$ cat src/rtl/fifo_ram_ctrl_if.sv
// fifo_ram_ctrl_if: producer/consumer handshake plus the RAM port bundle
// for fifo_ram_ctrl. The slave modport is the controller.
// The master modport is the surrounding environment: the clients and the RAM.
interface fifo_ram_ctrl_if #(
    parameter int unsigned DATA_W = 16,
    parameter int unsigned ADDR_W = 6
);
    // push side
    logic              wr_en;
    logic [DATA_W-1:0] wr_data;
    logic              full;
    // pop side
    logic              rd_en;
    logic [DATA_W-1:0] rd_data;
    logic              rd_valid;
    logic              empty;
    // status
    logic [ADDR_W:0]   count;
    logic              ovf;
    logic              udf;
    // RAM write port
    logic              ram_we;
    logic [ADDR_W-1:0] ram_addr;
    logic [DATA_W-1:0] ram_di;
    // RAM read port (read address registered inside the RAM)
    logic [ADDR_W-1:0] ram_dpra;
    logic [DATA_W-1:0] ram_dpo;

    modport master (
        output wr_en, wr_data, rd_en, ram_dpo,
        input  full, rd_data, rd_valid, empty, count, ovf, udf,
               ram_we, ram_addr, ram_di, ram_dpra
    );

    modport slave (
        input  wr_en, wr_data, rd_en, ram_dpo,
        output full, rd_data, rd_valid, empty, count, ovf, udf,
               ram_we, ram_addr, ram_di, ram_dpra
    );
endinterface

$ cat src/rtl/fifo_ram_ctrl.sv
// fifo_ram_ctrl: synchronous FIFO controller around a 2**ADDR_W x DATA_W
// dual-port RAM whose read address is registered inside the RAM.
// The block holds only the pointers, the occupancy and the flags.
// Optional macro FIFO_ERR_FLAGS_EN builds sticky overflow/underflow flags.
// Without the macro, ovf and udf are tied low.
module fifo_ram_ctrl #(
    parameter int unsigned DATA_W = 16,
    parameter int unsigned ADDR_W = 6
) (
    input  logic              CLK,
    input  logic              RST,
    fifo_ram_ctrl_if.slave    bus
);
    localparam logic [ADDR_W:0]   DEPTH   = {1'b1, {ADDR_W{1'b0}}};
    localparam logic [ADDR_W:0]   CNT_ONE = {{ADDR_W{1'b0}}, 1'b1};
    localparam logic [ADDR_W-1:0] PTR_ONE = {{(ADDR_W-1){1'b0}}, 1'b1};

    logic [ADDR_W-1:0] wr_ptr_q, wr_ptr_d;
    logic [ADDR_W-1:0] rd_ptr_q, rd_ptr_d;
    logic [ADDR_W:0]   count_q, count_d;
    logic              full_q, full_d;
    logic              empty_q, empty_d;
    logic              rd_valid_q, rd_valid_d;
    logic              push_ok;
    logic              pop_ok;

    // Accept decisions use the registered flags from before the edge.
    always_comb begin
        push_ok = bus.wr_en & ~full_q;
        pop_ok  = bus.rd_en & ~empty_q;
    end

    // Next-state for the pointers, the occupancy, the flags and the read strobe.
    always_comb begin
        wr_ptr_d   = wr_ptr_q;
        rd_ptr_d   = rd_ptr_q;
        count_d    = count_q;
        rd_valid_d = pop_ok;
        if (push_ok) begin
            wr_ptr_d = wr_ptr_q + PTR_ONE;
        end
        if (pop_ok) begin
            rd_ptr_d = rd_ptr_q + PTR_ONE;
        end
        unique case ({push_ok, pop_ok})
            2'b10:   count_d = count_q + CNT_ONE;
            2'b01:   count_d = count_q - CNT_ONE;
            default: count_d = count_q;
        endcase
        full_d  = (count_d == DEPTH);
        empty_d = (count_d == '0);
    end

    // State registers; reset flushes the FIFO but leaves the RAM contents alone.
    always_ff @(posedge CLK or posedge RST) begin
        if (RST) begin
            wr_ptr_q   <= '0;
            rd_ptr_q   <= '0;
            count_q    <= '0;
            full_q     <= 1'b0;
            empty_q    <= 1'b1;
            rd_valid_q <= 1'b0;
        end else begin
            wr_ptr_q   <= wr_ptr_d;
            rd_ptr_q   <= rd_ptr_d;
            count_q    <= count_d;
            full_q     <= full_d;
            empty_q    <= empty_d;
            rd_valid_q <= rd_valid_d;
        end
    end

    // The RAM captures ram_dpra on the accepting edge, so ram_dpo holds the popped word one cycle later.
    assign bus.ram_we   = push_ok;
    assign bus.ram_addr = wr_ptr_q;
    assign bus.ram_di   = bus.wr_data;
    assign bus.ram_dpra = rd_ptr_q;
    assign bus.rd_data  = bus.ram_dpo;
    assign bus.rd_valid = rd_valid_q;
    assign bus.full     = full_q;
    assign bus.empty    = empty_q;
    assign bus.count    = count_q;

`ifdef FIFO_ERR_FLAGS_EN
    logic ovf_q, ovf_d;
    logic udf_q, udf_d;

    // A rejected request sets its flag, and the flag stays set until reset.
    always_comb begin
        ovf_d = ovf_q | (bus.wr_en & full_q);
        udf_d = udf_q | (bus.rd_en & empty_q);
    end

    // Sticky error flag registers.
    always_ff @(posedge CLK or posedge RST) begin
        if (RST) begin
            ovf_q <= 1'b0;
            udf_q <= 1'b0;
        end else begin
            ovf_q <= ovf_d;
            udf_q <= udf_d;
        end
    end

    assign bus.ovf = ovf_q;
    assign bus.udf = udf_q;
`else
    assign bus.ovf = 1'b0;
    assign bus.udf = 1'b0;
`endif
endmodule

$ cat src/flat_wrapper.sv
// flat-port wrapper written by rule: the top's interface ports become plain ports
module fifo_ram_ctrl_flat 
#(
    parameter int unsigned DATA_W = 16,
    parameter int unsigned ADDR_W = 6
)
  (CLK, RST, bus_wr_en, bus_wr_data, bus_rd_en, bus_ram_dpo, bus_full, bus_rd_data, bus_rd_valid, bus_empty, bus_count, bus_ovf, bus_udf, bus_ram_we, bus_ram_addr, bus_ram_di, bus_ram_dpra);
  fifo_ram_ctrl_if #(.DATA_W(DATA_W), .ADDR_W(ADDR_W)) bus_i ();
  input  logic CLK;
  input  logic RST;
  input wire logic [$bits(bus_i.wr_en)-1:0] bus_wr_en;
  input wire logic [$bits(bus_i.wr_data)-1:0] bus_wr_data;
  input wire logic [$bits(bus_i.rd_en)-1:0] bus_rd_en;
  input wire logic [$bits(bus_i.ram_dpo)-1:0] bus_ram_dpo;
  output wire logic [$bits(bus_i.full)-1:0] bus_full;
  output wire logic [$bits(bus_i.rd_data)-1:0] bus_rd_data;
  output wire logic [$bits(bus_i.rd_valid)-1:0] bus_rd_valid;
  output wire logic [$bits(bus_i.empty)-1:0] bus_empty;
  output wire logic [$bits(bus_i.count)-1:0] bus_count;
  output wire logic [$bits(bus_i.ovf)-1:0] bus_ovf;
  output wire logic [$bits(bus_i.udf)-1:0] bus_udf;
  output wire logic [$bits(bus_i.ram_we)-1:0] bus_ram_we;
  output wire logic [$bits(bus_i.ram_addr)-1:0] bus_ram_addr;
  output wire logic [$bits(bus_i.ram_di)-1:0] bus_ram_di;
  output wire logic [$bits(bus_i.ram_dpra)-1:0] bus_ram_dpra;
  assign bus_i.wr_en = bus_wr_en;
  assign bus_i.wr_data = bus_wr_data;
  assign bus_i.rd_en = bus_rd_en;
  assign bus_i.ram_dpo = bus_ram_dpo;
  assign bus_full = bus_i.full;
  assign bus_rd_data = bus_i.rd_data;
  assign bus_rd_valid = bus_i.rd_valid;
  assign bus_empty = bus_i.empty;
  assign bus_count = bus_i.count;
  assign bus_ovf = bus_i.ovf;
  assign bus_udf = bus_i.udf;
  assign bus_ram_we = bus_i.ram_we;
  assign bus_ram_addr = bus_i.ram_addr;
  assign bus_ram_di = bus_i.ram_di;
  assign bus_ram_dpra = bus_i.ram_dpra;
  fifo_ram_ctrl #(.DATA_W(DATA_W), .ADDR_W(ADDR_W)) u_core (.CLK(CLK), .RST(RST), .bus(bus_i));
endmodule
$ cat config.mk
export PLATFORM = ihp-sg13g2
export DESIGN_NAME = fifo_ram_ctrl_flat
export DESIGN_NICKNAME = d
export VERILOG_FILES = /design/src/rtl/fifo_ram_ctrl_if.sv /design/src/rtl/fifo_ram_ctrl.sv /design/src/flat_wrapper.sv
export SDC_FILE = /design/constraint.sdc
export NUM_CORES = 1
export LEC_CHECK = 0
export BUFFER_PORTS_ARGS = -buffer_cell sg13g2_buf_2
export CAP_MARGIN = 0
export CORE_ASPECT_RATIO = 0.9
export CORE_MARGIN = 22
export CORE_UTILIZATION = 40
export CTS_BUF_LIST = sg13g2_buf_4 sg13g2_buf_8
export CTS_CLUSTER_DIAMETER = 40
export DETAILED_ROUTE_END_ITERATION = 16
export PLACE_DENSITY = 0.73
export SLEW_MARGIN = 25
export SYNTH_ARGS = -nofsm -noshare
export SYNTH_HDL_FRONTEND = slang
export SYNTH_SLANG_ARGS = --single-unit
$ cat constraint.sdc
create_clock -name CLK -period 1.9 [get_ports CLK]
set_clock_uncertainty 0.05 [all_clocks]
set_input_delay 0.38 -clock CLK [delete_from_list [all_inputs] [get_ports CLK]]
set_output_delay 0.38 -clock CLK [all_outputs]
set_load 0.005 [all_outputs]
Word-level counts from Yosys, hierarchy flattened
Index checks and enable logic that the tools add are counted.
{"block": "word_totals", "regBits": 22, "in_bits": 36, "output_inout_bits": 57, "elab_cells": 19}
{"block": "op_classes", "addsub": 4, "n_eq_ne": 3, "mux": 1, "n_bitwise": 4, "reduce_logical": 1}
{"operator": "case mux 7 bit (2 select lines)", "count": 1}
{"operator": "adder 6 x 1 -> 6 bit (second input constant)", "count": 2}
{"operator": "adder 7 x 1 -> 7 bit (second input constant)", "count": 1}
{"operator": "equality test 7 bit (second input constant)", "count": 1}
{"operator": "zero test 7 bit", "count": 1}
{"operator": "subtractor 7 x 1 -> 7 bit (second input constant)", "count": 1}
{"operator": "AND 1 bit", "count": 2}
{"operator": "equality test 2 x 1 -> 1 bit (second input constant)", "count": 1}
{"operator": "equality test 2 bit (second input constant)", "count": 1}
{"operator": "NOT 1 bit", "count": 2}

Longest topological paths before layout
Gate-level depths: netlist (run 1).
{"block": "logic_depth", "word_depth": 5, "mapped_depth": 8, "ltp_nobuf": 8}

Least setup slack after synthesis (run 1)
Ideal clock, no wire load.
{"block": "synth_path", "path_type": "input to register", "start": "input bus_wr_en", "end": "register u_core.full_q, in the netlist u_core.bus.full", "setup_time_ps": 118, "t_arrival_ps": 1014, "required_time_ps": 1732, "setup_slack_ps": 718, "path_stages": 6, "path_buffers": 0, "path_cell_list": "nand2b_2 > inv_4 > nand4_1 > mux2_1 > xor2_1 > and3_1"}
{"block": "synth_between", "elab_chain_cells": 4, "word_cells_on_any_way": 5, "classes_between": "3 x eq/ne; 1 x mux; 1 x bitwise"}
{"element": "start, declared", "line": "flat_wrapper.sv:11", "text": "input wire logic [$bits(bus_i.wr_en)-1:0] bus_wr_en;"}
{"element": "AND 1 bit (*)", "line": "fifo_ram_ctrl.sv:29", "text": "push_ok = bus.wr_en & ~full_q;"}
{"element": "net bus_ram_we", "line": "flat_wrapper.sv:22", "text": "output wire logic [$bits(bus_i.ram_we)-1:0] bus_ram_we;"}
{"element": "equality test 2 x 1 -> 1 bit or equality test 2 bit (tied branches)", "line": "fifo_ram_ctrl.sv:45", "text": "unique case ({push_ok, pop_ok})"}
{"element": "case mux 7 bit (2 select lines) (*)", "line": "fifo_ram_ctrl.sv:45"}
{"element": "equality test 7 bit (*)", "line": "fifo_ram_ctrl.sv:50", "text": "full_d = (count_d == DEPTH);"}
{"element": "net u_core.full_d", "line": "fifo_ram_ctrl.sv:21", "text": "logic full_q, full_d;"}
{"element": "end signal, assigned", "line": "fifo_ram_ctrl.sv:67", "text": "full_q <= full_d;"}
{"element": "end, declared", "line": "fifo_ram_ctrl.sv:21"}
Mark *: on every way through the listed nets, which the timed path passes. The rest lies on a longest branch.
A chain may end at the register's enable or synchronous reset.

Worst setup path in the final report (run 1)
{"block": "layout_path", "start": "input bus_wr_en", "end": "register u_core.full_q, in the netlist u_core.bus.full"}
{"block": "layout_between", "elab_chain_cells": 4, "word_cells_on_any_way": 5, "classes_between": "3 x eq/ne; 1 x mux; 1 x bitwise"}
{"element": "AND 1 bit (*)", "line": "fifo_ram_ctrl.sv:29"}
{"element": "equality test 2 x 1 -> 1 bit or equality test 2 bit (tied branches)", "line": "fifo_ram_ctrl.sv:45"}
{"element": "case mux 7 bit (2 select lines) (*)", "line": "fifo_ram_ctrl.sv:45"}
{"element": "equality test 7 bit (*)", "line": "fifo_ram_ctrl.sv:50"}
{"element": "net u_core.full_d", "line": "fifo_ram_ctrl.sv:21"}
Marked as above.

==> impl_results.md, run 1 <==
* Final clock period utilization by the worst path at 68.69%
* Clock tree buffer depth at 2
* Post-CTS Setup Bufs at 0
* Storage element area at 0.001078 sq mm
* R2R depth at 7
* Clk sink count at 22
* Endpoints failing setup at 0
* Unique masters post-synth at 26
* Metal3 wire length at 1.640 mm
* Root buf cell: buf_4
* F_max at 766.3 MHz
* CP arrival at 1330 ps
* Final net count at 175
* Setup Total Neg Slack at 0 ps
* Total wire length at 3.644 mm
* Ports at 93
* # hold bufs at CTS at 0
* Number of CTS-inserted buffers at 5
* Antenna cell count at 0
* Final period demand of the worst path at 1305 ps
* Vias/cell at 5.849
* Worst slew margin at 92.30%
* Wirelength per Cell at 26.22 um
* Tot Pwr at 1694 uW
* Fin. Hold Viols at 0
* WS Path Type: input port to register
* Hold WS at 231.9 ps
* Hpwl dp at 2.944 mm
* Post-synth top area cell: dfrbpq_1
* Drt pass-1 iters at 4
* Gpl congestion at 0.4729
* GRT Residual Overflow at 0
* HP Class: register to register
* Antenna violations before repair at 0
* ANT nets after route at 0
* Core ar. at 0.005291 sq mm
* Startpoint Class: input port
* Syn_area_per_cell at 16.29 sq um
* Seq cells post-synth at 22
* Pin count of the biggest net entering global routing at 9
* Synthesized cell area at 0.002183 sq mm
* Critical Path End Type: register
* Vias in the first global route at 875
* Clock Pin Slew Worst Setup and Hold Paths at 50 ps
* Die height at 114.1 um
* Die span in x at 121.9 um
* First-pass GRT wire length at 5.745 mm
* Worst-Margin Slew at 193.0 ps
* CP Cell Sequence: buf_2, nand2b_2, inv_4, buf_1, nand4_1, mux2_1, xor2_1, and3_1
* Std-Cell Rows at 18
* Seq/Total Area, Yosys at 49.38%
* Starting Density at 41.26%
* Required time of the critical path at 1930 ps
* Drt initial violations at 30
* Number of port buffers at 26
* Metal2 Wirelength at 1.955 mm
* Filler cells at 338
* Via count at 813
* PD cells at 739.2 mW/mm^2
* Largest stage delay, worst path at 180 ps
* WHS Path Cells at 1
* Fin. max-slew vios at 0
* N_taps at 0
* Outcome: finished, final reports clean
* Area occupied by multi-input gates at 765.7 sq um
* Yosys warns at 1
* Max H-tree Level at 2
* Metal4 wire length at 47 um
* P&R area growth vs syn at 4.988%
* Worst vdd ir at 3.197 mV
* DRC at 0
* Max-fanout violation count at 0
* R2R Setup Slk at 590 ps
* Top area cells in the synthesized netlist: dfrbpq_1 49%, buf_1 11%, xnor2_1 8.6%
* RSZ-0062 raised after global routing: no
* Post-CTS sizing at 0
* CTS tree: done
* Leakage at 0.1956 uW
* GRT Util Overall at 3.954%
* Share of cells above drive strength 1 at 29.50%
* CP max stage cell: nand4_1
* Max cap viols at 0
* Synth top area share at 49.38%
* Syn Inst Count at 134
* Worst skew pair latency at 190 ps
* Die ar. at 0.01390 sq mm
* Maximum fanout along the worst path at 7
cells by family after synthesis:
kind of cell | share of synthesized area [%]
other | 0.3325
DFF | 49.38
buffers and inverters | 15.21
xor gates and xnor gates | 11.97
and+or+nand+nor | 17.79
muxes | 0.8313
AOI/OAI and AO/OA | 4.485
flip-flops by register name, summed over array words and instances, names as in the netlist:
name                 cells
u_core.bus.ram_addr      6
u_core.bus.count         7
u_core.bus.rd_valid      1
u_core.bus.empty         1
u_core.bus.ram_dpra      6
u_core.bus.full          1
cells in the final DEF, fill, tap and decap left out, drive strengths merged:
cell | netlist | final
and2 | 1 | 1
nor3 | 3 | 3
tielo | 1 | 2
xor2 | 5 | 5
nand2b | 1 | 1
a21oi | 2 | 2
nand3 | 6 | 6
nor2 | 5 | 5
a21o | 1 | 1
dfrbpq | 22 | 22
nand4 | 3 | 3
a22oi | 2 | 2
and3 | 5 | 5
xnor2 | 13 | 13
inv | 10 | 12
buf | 35 | 37
nor4 | 3 | 3
or2 | 1 | 1
mux2 | 1 | 1
o21ai | 5 | 5
nand2 | 9 | 9
report_power, final:
group,internal (uW),switching (uW),total [uW]
registers,907,141,1050
logic,240,206,446
clock network,100,98.8,199
routing by layer:
layer / part of all wire, % / track usage (%)
Metal2: 54 / 10.44
Metal3: 45 / 5.798
Metal4: 1.3 / 0.2116
Metal5: 0 / 0
final cells by class:
class / instances / area share, %
Clock buffer: 5 / 3.167
Clock inverter: 2 / 0.4751
Inverter: 10 / 3.088
Multi-Input combinational cell: 66 / 33.41
Sequential cell: 22 / 47.03
Tie cell: 2 / 0.6334
Timing Repair Buffer: 32 / 12.19
worst max-delay path, delay by kind of cell:
family	cells	cell delay [ps]
xor gates and xnor gates	1	130
buffers and inverters	3	250
and+or+nand+nor	3	410
muxes	1	170
worst paths after layout:
path | startpoint | endpoint
worst max-delay path | bus_wr_en | u_core.bus.full
worst min-delay path | u_core.bus.ram_addr[5] | u_core.bus.ram_addr[5]
worst max register to register | u_core.bus.full | u_core.bus.full
worst min register to register | u_core.bus.ram_addr[5] | u_core.bus.ram_addr[5]
max in group asynchronous | RST | u_core.bus.ram_dpra[0]
min in group asynchronous | RST | u_core.bus.rd_valid
synthesized netlist by cell type (all sizes together):
library cell / count
or2: 1
nor3: 3
o21ai: 5
buf: 35
and3: 5
and2: 1
nand3: 6
mux2: 1
nand2b: 1
nor2: 5
xnor2: 13
nor4: 3
tielo: 1
a21o: 1
a22oi: 2
nand4: 3
xor2: 5
a21oi: 2
inv: 10
dfrbpq: 22
nand2: 9
through the flow:
| stage | std cells | area, sq um | setup WS (ps) | utilization (%) |
|---|---|---|---|---|
| 3_3_place_gp | 132 | 2208 | 462.9 | 41.74 |
| 5_1_grt | 139 | 2292 | 478.1 | 43.31 |
| 4_1_cts | 139 | 2292 | 603.4 | 43.31 |
| 2_1_floorplan | 135 | 2190 | 717.6 | - |
| 6_report | 139 | 2292 | 595.0 | 43.31 |
| 3_5_place_dp | 132 | 2208 | 410.9 | 41.74 |
Note: power is estimated with default switching activity, not from simulation.
==> run 2: changes to the inputs <==
--- a/config.mk
+++ b/config.mk
@@ -5,6 +5,7 @@
 export SDC_FILE = /design/constraint.sdc
 export NUM_CORES = 1
 export LEC_CHECK = 0
+export ABC_AREA = 1
 export BUFFER_PORTS_ARGS = -buffer_cell sg13g2_buf_2
 export CAP_MARGIN = 0
 export CORE_ASPECT_RATIO = 0.9
@@ -13,7 +14,7 @@
 export CTS_BUF_LIST = sg13g2_buf_4 sg13g2_buf_8
 export CTS_CLUSTER_DIAMETER = 40
 export DETAILED_ROUTE_END_ITERATION = 16
-export PLACE_DENSITY = 0.73
+export PLACE_DENSITY = 0.75
 export SLEW_MARGIN = 25
 export SYNTH_ARGS = -nofsm -noshare
 export SYNTH_HDL_FRONTEND = slang
==> constraint.sdc (replaced) <==
create_clock -name CLK -period 1.1 [get_ports CLK]
set_clock_uncertainty 0.05 [all_clocks]
set_input_delay 0.22 -clock CLK [delete_from_list [all_inputs] [get_ports CLK]]
set_output_delay 0.22 -clock CLK [all_outputs]
set_load 0.005 [all_outputs]
==> impl_results.md, run 2 <==
* Area occupied by multi-input gates at 952.6 sq um
* Root buf cell: buf_4
* F_max at 724.4 MHz
* Required time of the critical path at 1120 ps
* Pin count of the biggest net entering global routing at 9
* Antenna cell count at 0
* Final period demand of the worst path at 1380 ps
* Number of port buffers at 26
* Design Area, Final at 0.002762 sq mm
* WS Path Type: register to register
* Number of CTS-inserted buffers at 5
* Worst hold start: bus_rd_en
* Net Switching at 979.9 uW
* GRT Util Overall at 4.209%
* Critical Path End Type: register
* Maximum fanout along the worst path at 4
* Storage element area at 0.001081 sq mm
* Std-Cell Rows at 18
* Die span in x at 124.4 um
* R2R depth at 12
* Filler cells at 323
* RSZ-0062 raised after global routing: yes
* Seq cells post-synth at 22
* Vias in the first global route at 1053
* CTS tree: done
* Max cap viols at 0
* Share of cells above drive strength 1 at 37.88%
* Placed Area at 0.002566 sq mm
* Commonest non-fill, non-tap cell in the layout: buf_1
* HP Class: input port to register
* R2R Setup Slk at -280 ps
* Fin. Hold Viols at 0
* Clk sink count at 22
* Switching portion of total power at 28.61%
* Synth Flop Type: dfrbpq_1
* Max-fanout violation count at 0
* CP arrival at 1400 ps
* Worst-Margin Slew at 192.3 ps
* Yosys warns at 1
* Final net count at 234
* Die ar. at 0.01449 sq mm
* Gpl congestion at 0.5174
* Reg power frac at 50.8%
* Vias/cell at 5.227
* GRT Residual Overflow at 0
* Startpoint Class: register
* Via count at 1035
* Top area cells in the synthesized netlist: dfrbpq_1 46%, buf_1 11%, xnor2_1 8.7%
* Worst skew pair latency at 190 ps
* Hold WS at 217.7 ps
* Clock tree buffer depth at 2
* Logic pwr share at 39.1%
* Synth top area share at 46.26%
* Seq/Total Area, Yosys at 46.26%
* Leakage at 0.1843 uW
* Drt initial violations at 87
* Unique masters post-synth at 22
* Fin. max-slew vios at 0
* Worst R2R Start: u_core.bus.empty
* Most common cell in the synthesized netlist: buf_1
* Synth top cells by count: 34 x buf_1, 23 x nand2_1, 22 x dfrbpq_1, 14 x xnor2_1
* Final clock period utilization by the worst path at 125.5%
* Clock Pin Slew Worst Setup and Hold Paths at 40 ps
* Hpwl dp at 3.348 mm
* Worst Hold Path EP: u_core.bus.rd_valid
* Die height at 116.4 um
* Grt Metal2 use at 11.07%
* Number of flip-flops under the largest register name at 7
* Most frequent cells in the layout: 34 x buf_1, 30 x buf_2, 20 x dfrbpq_1
* ANT nets after route at 0
* Starting Density at 42.71%
* Worst vdd ir at 22.01 mV
* CP startpoint: u_core.bus.empty
* Core ar. at 0.005454 sq mm
* Drt pass-1 iters at 4
* Most used routing layer: Metal2
* Synthesized cell area at 0.002330 sq mm
* N_taps at 0
* PD cells at 1240 mW/mm^2
* Failing checks: setup timing
* Max H-tree Level at 2
* Syn_area_per_cell at 14.56 sq um
* First-pass GRT wire length at 6.732 mm
* Metal3 Use GR at 6.264%
* Wirelength per Cell at 20.88 um
* Antenna violations before repair at 0
* Share of total power in the clock network at 10.1%
* Worst slew margin at 92.33%
* Outcome: finished, violations left
* Power Internal at 2445 uW
* Worst R2R End: u_core.bus.full
* Total wire length at 4.135 mm
* Ports at 93
* Syn Inst Count at 160
* Endpoints failing setup at 6
* DRC at 0
* WHS Path Cells at 4
* Post-synth top area cell: dfrbpq_1
* Final Worst Setup Slack at -280.4 ps
* P&R area growth vs syn at 18.54%
* GRT Metal4 Usage at 0.09597%
==> run 2: worst max-delay path by stage <==
stage / cells past startpoint / slack (ps) / end
finish: 12 / -280 / u_core.bus.full
global route: 16 / -410 / u_core.bus.empty
CTS: 15 / -280 / u_core.bus.full
detailed placement: 15 / -360 / u_core.bus.empty
global placement: 14 / -310 / u_core.bus.empty
floorplan: 14 / -230 / u_core.bus.full
==> run 2: critical path, stage by stage (launching register included) <==
cell and delay (ps):
dfrbpq_2 190, nand2_2 70, inv_4 30, nand2_2 80, xnor2_1 120, buf_1 100
xor2_1 130, a21oi_2 80, nor2_1 70, nor2b_2 120, nor2b_2 120, nand2_2 50
nor2_2 50
==> run 2: area by class of cell <==
type	instances	area share, %
multi-input cells	88	34.49
clock inverters	2	0.3942
flip-flops and latches	22	39.16
clock buffers	5	2.628
inverters	14	3.154
repair buffers	65	19.65
tie cells	2	0.5256
==> run 2: logic make-up after synthesis <==
kind of cell           after synthesis  synth area share, %
AO/OA/AOI/OAI                        5                2.181
flip-flops                          22                46.26
AND/OR/NAND/NOR                     64                24.14
buffers and inverters               49                15.26
other                                1               0.3115
XOR/XNOR                            19                11.84
==> run 2: what timing repair did <==
item / 4_1_cts / 5_1_grt
hold buffers: 0 / 0
setup buffers: 3 / 2
resized for setup: 5 / 16
setup endpoints to repair: 8 / 12
pin swaps: 5 / 9
==> run 2: power by group through the flow <==
stage	Clock, uW	Combinational (uW)	Sequential, uW
2_1_floorplan	0	714	1730
3_3_place_gp	0	1190	1730
3_5_place_dp	0	1240	1750
4_1_cts	355	1280	1740
5_1_grt	389	1490	1780
6_report	345	1340	1740
==> run 2: routing by layer <==
| metal | wire length (um) | vias to the layer above |
|---|---|---|
| Metal1 | - | 542 |
| Metal2 | 2288 | 458 |
| Metal3 | 1722 | 35 |
| Metal4 | 124 | 0 |
| Metal5 | 0 | - |
==> run 2: through the flow <==
stage	worst slack [ps]	power [uW]	std cells	util (%)	TNS, ps
4_1_cts	-278.1	3371	196	49.17	-1223
5_1_grt	-410.8	3660	198	50.63	-2025
3_3_place_gp	-307.3	2920	187	47.04	-1541
3_5_place_dp	-358.0	2984	187	47.04	-1990
2_1_floorplan	-228.3	2449	161	-	-900.5
6_report	-280.4	3425	198	50.63	-1193
==> run 3: changes to the inputs <==
--- a/config.mk
+++ b/config.mk
@@ -14,7 +14,9 @@
 export CTS_BUF_LIST = sg13g2_buf_4 sg13g2_buf_8
 export CTS_CLUSTER_DIAMETER = 40
 export DETAILED_ROUTE_END_ITERATION = 16
+export MAX_ROUTING_LAYER = Metal4
 export PLACE_DENSITY = 0.75
+export SETUP_SLACK_MARGIN = 0.15
 export SLEW_MARGIN = 25
 export SYNTH_ARGS = -nofsm -noshare
 export SYNTH_HDL_FRONTEND = slang
==> impl_results.md, run 3 (same netlist as run 2, synthesis figures left out) <==
* N_taps at 0
* Critical Path End Type: register
* Hold WS at 235.3 ps
* Final Worst Setup Slack at -304.8 ps
* DRC at 0
* Commonest non-fill, non-tap cell in the layout: buf_1
* CP delay by family, top: simple AND/OR/NAND/NOR gates
* Leakage at 0.1797 uW
* Max cap viols at 0
* Number of port buffers at 26
* Startpoint Class: register
* Worst vdd ir at 4.929 mV
* WS Path Type: register to register
* Via count at 1055
* Post-route insts no fill at 206
* GRT Residual Overflow at 0
* Worst R2R End: u_core.bus.full
* RSZ-0062 raised after global routing: yes
* Fin. max-slew vios at 0
* HP Class: register to register
* Metal4 wire length at 66 um
* P&R area growth vs syn at 24.07%
* Clock Pin Slew Worst Setup and Hold Paths at 40 ps
* Die span in x at 124.4 um
* Die ar. at 0.01449 sq mm
* Clock tree buffer depth at 2
* Final period demand of the worst path at 1405 ps
* Required time of the critical path at 1120 ps
* Outcome: finished, violations left
* Die height at 116.4 um
* Worst-Margin Slew at 174.5 ps
* Worst Hold Path EP: u_core.bus.ram_addr[5]
* Final net count at 242
* Share of total power in the clock network at 10.1%
* Power Internal at 2465 uW
* CP max stage cell: dfrbpq_2
* Worst R2R Start: u_core.bus.empty
* Starting Density at 42.71%
* Fin. Hold Viols at 0
* F_max at 711.8 MHz
* Antenna cell count at 0
* Pin count of the biggest net entering global routing at 9
* Drt initial violations at 56
* Placed cells at 186
* Root buf cell: buf_4
* Total wire length at 4.368 mm
* Maximum fanout along the worst path at 4
* Most frequent cells in the layout: 38 x buf_1, 30 x buf_2, 21 x nand2_2
* Vias in the first global route at 1079
* Vias/cell at 5.121
* CTS tree: done
* GRT Util Overall at 5.862%
* Worst hold start: u_core.bus.ram_addr[5]
* DP Worst Slack at -356.4 ps
* Final clock period utilization by the worst path at 127.7%
* Metal2 Wirelength at 2.341 mm
* Clk sink count at 22
* ANT nets after route at 0
* Metal3 wire length at 1.960 mm
* Reg power frac at 50.8%
* Ports at 93
* Number of flip-flops under the largest register name at 7
* Largest stage delay, worst path at 190 ps
* First-pass GRT wire length at 6.825 mm
* WHS Path Cells at 1
* Number of CTS-inserted buffers at 5
* Endpoints failing setup at 11
* R2R depth at 12
* CP arrival at 1430 ps
* Switching portion of total power at 28.39%
* Most used cell, CP: nor2b_2
* Hpwl dp at 3.420 mm
* Drt pass-1 iters at 4
* Worst path bufs/invs at 1
* Share of cells above drive strength 1 at 39.32%
* Worst slew margin at 93.04%
* Core ar. at 0.005454 sq mm
* Logic pwr share at 39.0%
* Net Switching at 977.5 uW
* Antenna violations before repair at 0
* Worst skew pair latency at 190 ps
* Wirelength per Cell at 21.20 um
* PD cells at 1191 mW/mm^2
* Worst path depth at 12
* Max H-tree Level at 2
* Std-Cell Rows at 18
* Max-fanout violation count at 0
* CP Cell Sequence: nand2_2, inv_4, nand2_2, xnor2_1, nor2b_2, nor2b_2, xnor2_1, a21oi_2, nor2b_2, nor2b_2, nand2_2, nor2_2
* Gpl congestion at 0.6467
* R2R Setup Slk at -300 ps
* Failing checks: setup timing
-- run 3: power groups by stage --
stage,clock [uW],combinational [uW],sequential [uW]
finish,348,1340,1750
global route,390,1500,1790
CTS,355,1330,1760
detailed placement,0,1240,1750
global placement,0,1190,1740
floorplan,0,723,1740
-- run 3: routing by layer --
| layer | part of all wire, % | up-vias | GRT usage [%] |
|---|---|---|---|
| Metal1 | - | 558 | - |
| Metal2 | 54 | 477 | 10.20 |
| Metal3 | 45 | 20 | 6.873 |
| Metal4 | 1.5 | 0 | 0.1919 |
| Metal5 | 0 | - | - |
-- run 3: timing repair --
item                       4_1_cts  5_1_grt
setup endpoints to repair       24       17
pin swaps                        5       11
setup buffers                    7        6
gates resized for setup         18       10
hold buffers                     0        0
-- run 3: metrics by stage --
stage	TNS (ps)	util [%]	cell area [sq um]	total power, uW
after floorplan	-900.5	-	2348	2460
after global placement	-1562	47.07	2567	2924
after detailed placement	-3403	47.34	2582	2988
after CTS	-1321	51.06	2785	3440
after global routing	-2800	52.99	2890	3677
final	-1619	52.99	2890	3443
-- run 3: final cells by class --
cell class	instances	area, sq um
clock inverters	2	10.89
clock buffers	5	72.58
repair buffers	73	665.9
fillers	318	2564
inverters	14	92.53
flip-flops and latches	22	1081
tie cells	2	14.52
multi-input cells	88	952.6
-- run 3: how the worst max path moves through the flow --
stage                     startpoint          endpoint
floorplan                  bus_rd_en   u_core.bus.full
global route        u_core.bus.empty  u_core.bus.empty
finish              u_core.bus.empty   u_core.bus.full
CTS                 u_core.bus.empty  u_core.bus.empty
detailed placement         bus_rd_en   u_core.bus.full
global placement           bus_rd_en  u_core.bus.empty
